**src/rtl/solo_squash_input_conditioner_pkg.sv**
```systemverilog
// Shared constants for the solo_squash input front end: GPIO map and button channel indices.
package solo_squash_input_conditioner_pkg;

  // Caravel GPIO map used by the game (inputs 8..12, outputs 13..20)
  localparam int unsigned GpioExtResetN = 8;
  localparam int unsigned GpioPauseN    = 9;
  localparam int unsigned GpioNewGameN  = 10;
  localparam int unsigned GpioUpKeyN    = 11;
  localparam int unsigned GpioDownKeyN  = 12;
  localparam int unsigned GpioOutFirst  = 13;
  localparam int unsigned GpioOutLast   = 20;

  localparam int unsigned NumButtons = 5;

  typedef enum logic [2:0] {
    BtnExtReset,
    BtnPause,
    BtnNewGame,
    BtnUp,
    BtnDown
  } button_e;

  function automatic int unsigned cnt_width(input int unsigned n);
    return (n > 1) ? $clog2(n) : 1;
  endfunction

endpackage

```
**src/rtl/solo_squash_debounce.sv**
```systemverilog
// Single-bit synchroniser plus debouncer for an active-low button.
// Emits the accepted (stable) level and a one-cycle strobe on each accepted press.
module solo_squash_debounce
  import solo_squash_input_conditioner_pkg::*;
#(
  parameter int unsigned SYNC_STAGES     = 2,
  parameter int unsigned DEBOUNCE_CYCLES = 65536
) (
  input  logic i_clk,
  input  logic i_reset_n,
  input  logic i_io_valid,
  input  logic i_raw_n,
  output logic o_stable_n,
  output logic o_press
);

  localparam int unsigned    CntW   = cnt_width(DEBOUNCE_CYCLES);
  localparam logic [CntW-1:0] CntMax = CntW'(DEBOUNCE_CYCLES - 1);

  logic [SYNC_STAGES-1:0] r_sync;
  logic [CntW-1:0]        r_cnt;
  logic                   r_stable_n;
  logic                   r_press;
  logic                   w_din;
  logic                   w_sync;
  logic                   w_differ;
  logic                   w_accept;

  always_comb begin
    w_din    = i_io_valid ? i_raw_n : 1'b1;
    w_sync   = r_sync[SYNC_STAGES-1];
    w_differ = (w_sync != r_stable_n);
    w_accept = w_differ && (r_cnt == CntMax);
  end

  always_ff @(posedge i_clk or negedge i_reset_n) begin
    if (!i_reset_n) begin
      r_sync <= '1;
    end else begin
      r_sync <= {r_sync[SYNC_STAGES-2:0], w_din};
    end
  end

  // Dropping io_valid forces the released level at once so no events are generated by it
  always_ff @(posedge i_clk or negedge i_reset_n) begin
    if (!i_reset_n) begin
      r_stable_n <= 1'b1;
      r_cnt      <= '0;
      r_press    <= 1'b0;
    end else if (!i_io_valid) begin
      r_stable_n <= 1'b1;
      r_cnt      <= '0;
      r_press    <= 1'b0;
    end else begin
      r_press <= w_accept && !w_sync;
      if (!w_differ) begin
        r_cnt <= '0;
      end else if (w_accept) begin
        r_stable_n <= w_sync;
        r_cnt      <= '0;
      end else begin
        r_cnt <= r_cnt + CntW'(1);
      end
    end
  end

  assign o_stable_n = r_stable_n;
  assign o_press    = r_press;

endmodule

```
**src/rtl/solo_squash_input_conditioner.sv**
```systemverilog
// Conditions the raw active-low game buttons into clean active-high controls:
// held up/down levels, new-game pulse, pause toggle and a stretched game reset.
module solo_squash_input_conditioner
  import solo_squash_input_conditioner_pkg::*;
#(
  parameter int unsigned SYNC_STAGES     = 2,
  parameter int unsigned DEBOUNCE_CYCLES = 65536,
  parameter int unsigned RESET_HOLD      = 16
) (
  input  logic i_clk,
  input  logic i_reset_n,
  input  logic i_io_valid,
  input  logic i_ext_reset_n_raw,
  input  logic i_pause_n_raw,
  input  logic i_new_game_n_raw,
  input  logic i_up_key_n_raw,
  input  logic i_down_key_n_raw,
  output logic o_up,
  output logic o_down,
  output logic o_paused,
  output logic o_new_game,
  output logic o_game_reset
);

  localparam int unsigned HoldW = $clog2(RESET_HOLD + 1);

  logic [NumButtons-1:0] w_raw_n;
  logic [NumButtons-1:0] w_stable_n;
  logic [NumButtons-1:0] w_press;
  logic                  w_up_held;
  logic                  w_down_held;
  logic                  w_reset_src;

  logic             r_up;
  logic             r_down;
  logic             r_paused;
  logic             r_new_game;
  logic             r_game_reset;
  logic [HoldW-1:0] r_hold;

  assign w_raw_n = {i_down_key_n_raw, i_up_key_n_raw, i_new_game_n_raw, i_pause_n_raw,
                    i_ext_reset_n_raw};

  for (genvar g = 0; g < NumButtons; g++) begin : g_btn
    solo_squash_debounce #(
      .SYNC_STAGES    (SYNC_STAGES),
      .DEBOUNCE_CYCLES(DEBOUNCE_CYCLES)
    ) u_debounce (
      .i_clk     (i_clk),
      .i_reset_n (i_reset_n),
      .i_io_valid(i_io_valid),
      .i_raw_n   (w_raw_n[g]),
      .o_stable_n(w_stable_n[g]),
      .o_press   (w_press[g])
    );
  end

  always_comb begin
    w_up_held   = !w_stable_n[BtnUp];
    w_down_held = !w_stable_n[BtnDown];
    w_reset_src = !i_io_valid || !w_stable_n[BtnExtReset];
  end

  // Opposing keys cancel; io_valid gating drops held levels the same cycle game_reset rises
  always_ff @(posedge i_clk or negedge i_reset_n) begin
    if (!i_reset_n) begin
      r_up       <= 1'b0;
      r_down     <= 1'b0;
      r_new_game <= 1'b0;
      r_paused   <= 1'b0;
    end else begin
      r_up       <= i_io_valid && w_up_held && !w_down_held;
      r_down     <= i_io_valid && w_down_held && !w_up_held;
      r_new_game <= i_io_valid && w_press[BtnNewGame];
      r_paused   <= r_game_reset ? 1'b0 : (r_paused ^ w_press[BtnPause]);
    end
  end

  // Countdown reaches 0 after RESET_HOLD released cycles; game_reset drops on the next edge
  always_ff @(posedge i_clk or negedge i_reset_n) begin
    if (!i_reset_n) begin
      r_game_reset <= 1'b1;
      r_hold       <= HoldW'(RESET_HOLD);
    end else if (w_reset_src) begin
      r_game_reset <= 1'b1;
      r_hold       <= HoldW'(RESET_HOLD);
    end else if (r_hold != '0) begin
      r_game_reset <= 1'b1;
      r_hold       <= r_hold - HoldW'(1);
    end else begin
      r_game_reset <= 1'b0;
    end
  end

  assign o_up         = r_up;
  assign o_down       = r_down;
  assign o_paused     = r_paused;
  assign o_new_game   = r_new_game;
  assign o_game_reset = r_game_reset;

endmodule

```
**config.mk**
```make
export PLATFORM = asap7
export DESIGN_NAME = solo_squash_input_conditioner
export DESIGN_NICKNAME = d
export VERILOG_FILES = /design/src/rtl/solo_squash_input_conditioner_pkg.sv /design/src/rtl/solo_squash_debounce.sv /design/src/rtl/solo_squash_input_conditioner.sv
export SDC_FILE = /design/constraint.sdc
export NUM_CORES = 1
export LEC_CHECK = 0
export ABC_CLOCK_PERIOD_IN_PS = 250
export BUFFER_PORTS_ARGS = -buffer_cell BUFx3_ASAP7_75t_R
export CORE_MARGIN = 2
export CORE_UTILIZATION = 45
export CORNER = TC
export DETAILED_ROUTE_END_ITERATION = 6
export PLACE_DENSITY = 0.61
export SLEW_MARGIN = 40
export SYNTH_ARGS = -nofsm -noshare
export SYNTH_HDL_FRONTEND = slang
export SYNTH_SLANG_ARGS = --single-unit
```
**constraint.sdc**
```tcl
# times in ps, capacitances in fF
create_clock -name i_clk -period 250 [get_ports i_clk]
set_input_delay 50 -clock i_clk [delete_from_list [all_inputs] [get_ports i_clk]]
set_output_delay 50 -clock i_clk [all_outputs]
set_load 0.5 [all_outputs]
```
==> results of run 1 <==
-- where the power goes --
group / internal (uW) / switching [uW] / total (uW)
registers: 324 / 17.0 / 341
clock network: 90.1 / 163 / 253
logic: 41.0 / 53.4 / 94.4
total: 456 / 234 / 689
-- cell type report --
cell class	instances	share of cell area
Multi-Input combinational cell	294	0.337
Tap cell	92	0.0301
Sequential cell	107	0.454
Clock inverter	4	0.00359
Clock buffer	11	0.0131
Tie cell	107	0.0524
Timing Repair Buffer	95	0.0965
Inverter	26	0.0127
-- state kept, by name, indices dropped and copies added (netlist names) --
| register | count |
|---|---|
| g_btn.u_debounce.r_cnt | 80 |
| g_btn.u_debounce.o_stable_n | 5 |
| g_btn.u_debounce.o_press | 2 |
| g_btn.u_debounce.r_sync | 10 |
| o_paused | 1 |
| o_game_reset | 1 |
| r_hold | 5 |
| o_up | 1 |
| o_new_game | 1 |
| o_down | 1 |
-- timing repair --
item / 4_1_cts / 5_1_grt
pin swaps: 4 / 19
gates resized for setup: 3 / 0
hold endpoints to repair: 16 / 0
hold buffers: 7 / 0
setup endpoints to repair: 17 / 21
setup buffers: 7 / 9
-- worst register-to-register path, stage by stage (launching register included) --
cell and delay, ps:
DFFASRHQNx1 64, OR5x1 58, OR4x1 52, BUFx6f 26
OAI21x1 12, OA211x2 28
-- final timing paths --
| kind | from | endpoint | cells past startpoint |
|---|---|---|---|
| min in group asynchronous | i_reset_n | g_btn[1].u_debounce.r_cnt[2] | 3 |
| worst max-delay path | g_btn[1].u_debounce.r_cnt[1] | g_btn[1].u_debounce.r_cnt[14] | 5 |
| worst min-delay path | i_io_valid | g_btn[2].u_debounce.o_stable_n | 2 |
| worst min register to register | g_btn[3].u_debounce.r_sync[0] | g_btn[3].u_debounce.r_sync[1] | 1 |
| max in group asynchronous | i_reset_n | g_btn[0].u_debounce.r_sync[0] | 3 |
| worst max register to register | g_btn[1].u_debounce.r_cnt[1] | g_btn[1].u_debounce.r_cnt[14] | 5 |
-- cells in the final DEF, fill, tap and decap left out, types with 20 or more instances in the layout --
master,netlist,final
TIEHIx1,1,107
OR3x1,30,28
DFFASRHQNx1,107,107
OR4x1,24,23
INVx1,26,26
AND3x1,63,63
NAND2x1,35,35
OAI21x1,30,30
BUFx3,3,81
OR2x2,20,20
-- layer usage --
| layer | wire [um] | global-route usage | part of all wire | vias up |
|---|---|---|---|---|
| M7 | 0 | 0 | 0 | - |
| M6 | 0 | 0 | 0 | 0 |
| M5 | 15 | 0.0113 | 0.013 | 0 |
| M4 | 72 | 0.0198 | 0.061 | 17 |
| M3 | 613 | 0.112 | 0.52 | 162 |
| M2 | 474 | 0.116 | 0.40 | 2726 |
| M1 | - | - | - | 1830 |
-- through the flow --
| stage | setup WS [ps] | util | total power (uW) |
|---|---|---|---|
| after detailed placement | -16.1 | 0.544 | 444 |
| final | -6.96 | 0.566 | 689 |
| after floorplan | -24.8 | - | 418 |
| after CTS | -6.56 | 0.561 | 694 |
| after global routing | -11.8 | 0.566 | 717 |
| after global placement | -11.8 | 0.544 | 441 |
-- cells by family (layout without fill, tap and decap cells) --
group / Yosys count / after routing / share of synthesized area
flip-flops: 107 / 107 / 0.555
AND/OR/NAND/NOR: 214 / 214 / 0.271
buffers and inverters: 42 / 136 / 0.0331
other: 1 / 107 / 0.000599
XOR/XNOR: 21 / 21 / 0.0461
AO/OA/AOI/OAI: 59 / 59 / 0.0938
==> summary.md, run 1 <==
| Metric | Value |
|---|---|
| Status | `complete, but fails checks` |
| Failing checks | `setup timing` |
| ANT nets after route | `0` |
| Setup Viol. Count Final | `5` |
| Fillers | `843` |
| Die Width | `16.7 um` |
| Flop2flop setup slack | `-7 ps` |
| CP Capture Type | `flip-flop` |
| Yosys Warn Count | `1` |
| CTS tree | `built` |
| Vias in the first global route | `4599` |
| Netlist cell types | `28` |
| Max Cap Viol | `0` |
| Vias | `4735` |
| Worst slew pin tran | `67.1 ps` |
| Drt pass-1 iters | `3` |
| Clock root buffer master | `BUFx4` |
| Initial DRC count | `72` |
| Largest net degree at the start of global routing | `34` |
| Crit Path Max Fanout | `4` |
| Maximum clock path buffer count | `2` |
| Critical Path Start Type | `flip-flop` |
| Post-synthesis async set-or-reset flop share | `1.00` |
| Hold Crit Class | `in2reg` |
| Shortest period the worst path allows | `257 ps` |
| Most common cell in the netlist | `DFFASRHQNx1` |
| Main synth FF type | `DFFASRHQNx1` |
| Die Height | `16.7 um` |
| Wire length of the first global-routing pass | `2.04 mm` |
| Critical path's slowest cell | `DFFASRHQNx1` |
| Worst-path clk slew | `30 ps` |
| Remaining DRCs | `0` |
| Die area | `280 um2` |
| RSZ-0062 raised after global routing | `true` |
| Global route total overflow | `0` |
| Avg Cell Area, Syn | `0.165 um2` |
| Final worst-path cycle share | `1.03` |
| Routability cong. | `0.536` |
| Register Area | `40.6 um2` |
| Drt wl/cell | `1.60 um` |
| Register area share after synthesis | `0.555` |
| Post-route insts no fill | `736` |
| Worst Slack Setup Final | `-6.96 ps` |
| H-tree levels | `3` |
| Layout cell share with drive strength beyond 1 | `0.300` |
| Post-route setup TNS | `-24.4 ps` |
| Initial Util | `0.464` |
| Final setup skew | `4.84 ps` |
| Slowest stage delay, CP | `64 ps` |
| Final hold vios | `0` |
| Nets | `648` |
| Share of the synthesized area in the top cell type | `0.555` |
| Placed Cells | `698` |
| Leak pwr | `0.0665 uW` |
| I/O pins | `13` |
| Sink Count | `107` |
| Synth Cell Area | `73.1 um2` |
| Synth area leaders | `DFFASRHQNx1, AND3x1, OAI21x1` |
| F_max | `3.89 GHz` |
| FP Rows | `46` |
| Design Area, Final | `89.3 um2` |
| Antenna Cells | `0` |
| Flop and latch count out of synthesis | `107` |
| Placed Area | `85.8 um2` |
| Post-synth top cells | `DFFASRHQNx1, AND3x1, NAND2x1` |
| Delay-heaviest family, CP | `simple AND/OR/NAND/NOR gates` |
| Post-Route WL | `1.18 mm` |
| CORE AREA | `158 um2` |
| Power Density | `7720 mW/mm2` |
| Cell taking the most area after synthesis | `DFFASRHQNx1` |
| Skew-Pair Late Insertion Delay | `67 ps` |
| Port Buffers | `12` |
| Relative slew margins | `0.790` |
| Crit path DAT | `307 ps` |
| Max VDD drop | `3.10 mV` |
| Crit path required time | `300 ps` |
| Worst hold margin | `8.13 ps` |
| Detail Placement HPWL | `842 um` |
| TritonCTS buffer count | `9` |
| Pins Over Slew Limit | `0` |
| Multi-input gate area | `30.1 um2` |
| Vias per cell | `6.43` |
| Gr usage total | `0.0533` |
| Crit Path Category | `reg2reg` |
| Area Overhead vs Synth | `22.1%` |
| Worst-path cell chain | `OR5x1 -> OR4x1 -> BUFx6f -> OAI21x1 -> OA211x2` |
| Worst path bufs/invs | `1` |
| Cells after Synth | `444` |
Note: power is estimated with default switching activity, not from simulation.
==> run 2: changes to the inputs <==
--- a/config.mk
+++ b/config.mk
@@ -6,12 +6,12 @@
 export NUM_CORES = 1
 export LEC_CHECK = 0
 export ABC_CLOCK_PERIOD_IN_PS = 250
-export BUFFER_PORTS_ARGS = -buffer_cell BUFx3_ASAP7_75t_R
 export CORE_MARGIN = 2
-export CORE_UTILIZATION = 45
+export CORE_UTILIZATION = 53
 export CORNER = TC
 export DETAILED_ROUTE_END_ITERATION = 6
-export PLACE_DENSITY = 0.61
+export DONT_BUFFER_PORTS = 1
+export PLACE_DENSITY = 0.69
 export SLEW_MARGIN = 40
 export SYNTH_ARGS = -nofsm -noshare
 export SYNTH_HDL_FRONTEND = slang
==> summary.md, run 2 (same netlist as run 1, synthesis figures left out) <==
| Metric | Value |
|---|---|
| Status | `complete, but fails checks` |
| Failing checks | `setup timing` |
| M2 wire length | `453 um (-4.4%)` |
| Crit path DAT | `308 ps (about the same)` |
| Gr usage total | `0.0590 (+0.00565)` |
| Crit Path Max Fanout | `5 (+1)` |
| Global route total overflow | `0 (unchanged)` |
| ANT nets after route | `0 (unchanged)` |
| Switching Fraction | `0.348 (+0.00951)` |
| H-tree levels | `3 (unchanged)` |
| Die area | `248 um2 (-12%)` |
| Initial DRC count | `138 (+92%)` |
| Sink Count | `107 (unchanged)` |
| Drt pass-1 iters | `4 (+1)` |
| Die Width | `15.7 um (-6.0%)` |
| I/O pins | `13 (unchanged)` |
| Top Registers | `g_btn.u_debounce.r_cnt: 80 flops, g_btn.u_debounce.r_sync: 10 flops` |
| Initial Util | `0.552 (+0.0888)` |
| Worst slew pin tran | `106 ps (+38.6 ps)` |
| Routability cong. | `0.530 (-1.2%)` |
| Layout cell share with drive strength beyond 1 | `0.288 (-0.0115)` |
| M4 wire len | `82 um (+14%)` |
| Clock network power share | `0.371 (+0.003)` |
| Critical Path Start Type | `flip-flop` |
| Post-route insts no fill | `719 (-2.3%)` |
| M3 WL | `603 um (-1.6%)` |
| F_max | `3.90 GHz (+0.29%)` |
| Multi-input gate area | `30.1 um2 (about the same)` |
| Maximum clock path buffer count | `2 (unchanged)` |
| Max FFs per register | `80 (unchanged)` |
| Final worst-path cycle share | `1.02 (-0.00293)` |
| Pins Over Slew Limit | `0 (unchanged)` |
| Port Buffers | `0 (-12)` |
| Final setup skew | `4.81 ps (-0.0293 ps)` |
| Shortest period the worst path allows | `256 ps (-0.732 ps)` |
| Drt wl/cell | `1.61 um (+0.36%)` |
| Vias per cell | `6.51 (+1.1%)` |
| Skew-Pair Late Insertion Delay | `67 ps (about the same)` |
| Register Area | `40.6 um2 (unchanged)` |
| Worst Slack Setup Final | `-6.23 ps (+0.732 ps)` |
| Remaining DRCs | `0 (unchanged)` |
| TritonCTS buffer count | `9 (unchanged)` |
| Setup Viol. Count Final | `5 (unchanged)` |
| FP Rows | `42 (-8.7%)` |
| Power Density | `7810 mW/mm2 (+1.1%)` |
| Clock root buffer master | `BUFx4` |
| Post-Route WL | `1.15 mm (-2.0%)` |
| Post-route setup TNS | `-21.4 ps (+2.97 ps)` |
| CTS tree | `built` |
| Largest net degree at the start of global routing | `108 (+220%)` |
| Vias in the first global route | `4410 (-4.1%)` |
| Crit Path Category | `reg2reg` |
| Wire length of the first global-routing pass | `1.98 mm (-3.0%)` |
| Worst-path clk slew | `31 ps (about the same)` |
| Detail Placement HPWL | `778 um (-7.6%)` |
| Max Cap Viol | `0 (unchanged)` |
| Gate power share | `0.133 (-0.004)` |
| Hold Crit Class | `in2reg` |
| Crit path required time | `301 ps (about the same)` |
| Vias | `4678 (-1.2%)` |
| Worst hold margin | `5.56 ps (-2.57 ps)` |
| Antenna Cells | `0 (unchanged)` |
| Seq pwr share | `0.496 (about the same)` |
| Commonest non-fill, non-tap cells in the layout | `DFFASRHQNx1, TIEHIx1, BUFx3, AND3x1, NAND2x1` |
| Fillers | `702 (-17%)` |
| Area Overhead vs Synth | `20.6%` |
| Max VDD drop | `3.15 mV (+1.7%)` |
| CORE AREA | `132 um2 (-16%)` |
| Switching power total | `240 uW (+2.7%)` |
| RSZ-0062 raised after global routing | `true` |
| Relative slew margins | `0.670 (-0.121)` |
| Placed Cells | `679 (-2.7%)` |
| CP Capture Type | `flip-flop` |
| Final hold vios | `0 (unchanged)` |
| Nets | `638 (-1.5%)` |
| Biggest register | `g_btn.u_debounce.r_cnt` |
| Cell-internal power | `448 uW (-1.6%)` |
| Die Height | `15.7 um (-6.0%)` |
| Leak pwr | `0.0644 uW (-3.2%)` |
[run 2: cell count changes in the layout (fill, tap and decap cells not counted), sizes merged]
| cell | previous run | this run |
|---|---|---|
| INV | 30 | 31 |
| BUF | 106 | 96 |
[run 2: metrics by stage]
stage / cell area, um2 / util / power (uW) / setup slack [ps]
after floorplan: 77.9 / - / 418 / -24.8
after global placement: 84.3 / 0.637 / 423 / -1.31
after detailed placement: 84.3 / 0.637 / 424 / -3.40
after CTS: 87.0 / 0.658 / 688 / -6.26
after global routing: 88.2 / 0.666 / 713 / -13.0
final: 88.2 / 0.666 / 688 / -6.23
[run 2: what timing repair did]
item | 4_1_cts | 5_1_grt
cloned | 0 | 0
endpoints found under the setup margin | 11 | 26
setup buffers | 2 | 5
pin swaps | 4 | 16
hold buffers | 12 | 4
hold endpoints to repair | 128 | 46
[run 2: worst paths after layout]
kind	from	endpoint	slack (ps)	cells past startpoint
worst max-delay path	g_btn[1].u_debounce.r_cnt[4]	g_btn[1].u_debounce.r_cnt[14]	-6	5
worst min-delay path	i_io_valid	o_new_game	6	2
worst max register to register	g_btn[1].u_debounce.r_cnt[4]	g_btn[1].u_debounce.r_cnt[14]	-6	5
worst min register to register	g_btn[3].u_debounce.r_sync[0]	g_btn[3].u_debounce.r_sync[1]	42	1
max in group asynchronous	i_reset_n	g_btn[4].u_debounce.o_stable_n	99	4
min in group asynchronous	i_reset_n	g_btn[4].u_debounce.r_cnt[7]	11	3
[run 2: power groups by stage]
stage / Combinational, uW / Clock, uW / Sequential (uW)
2_1_floorplan: 67.0 / 0 / 351
3_3_place_gp: 71.0 / 0 / 352
3_5_place_dp: 71.8 / 0 / 352
4_1_cts: 87.1 / 260 / 341
5_1_grt: 97.1 / 273 / 342
6_report: 91.7 / 255 / 341
[run 2: cell type report]
| cell class | count | area share |
|---|---|---|
| Sequential cell | 107 | 0.460 |
| Timing Repair Buffer | 85 | 0.0875 |
| Inverter | 26 | 0.0129 |
| Tap cell | 84 | 0.0278 |
| Tie cell | 107 | 0.0531 |
| Clock buffer | 11 | 0.0121 |
| Multi-Input combinational cell | 294 | 0.341 |
| Clock inverter | 5 | 0.00529 |
[run 2: critical path, cell delays in order (launching register included)]
cell and delay [ps]:
DFFASRHQNx1 65, OR5x1 60, OR4x1 51, BUFx6f 25, OAI21x1 11, OA211x2 27
[run 2: layer usage]
metal,GRT usage,up-vias,part of all wire
M7,0,-,0
M6,0,0,0
M4,0.0209,18,0.071
M2,0.133,2658,0.39
M1,-,1811,-
M3,0.121,191,0.52
M5,0.0118,0,0.013
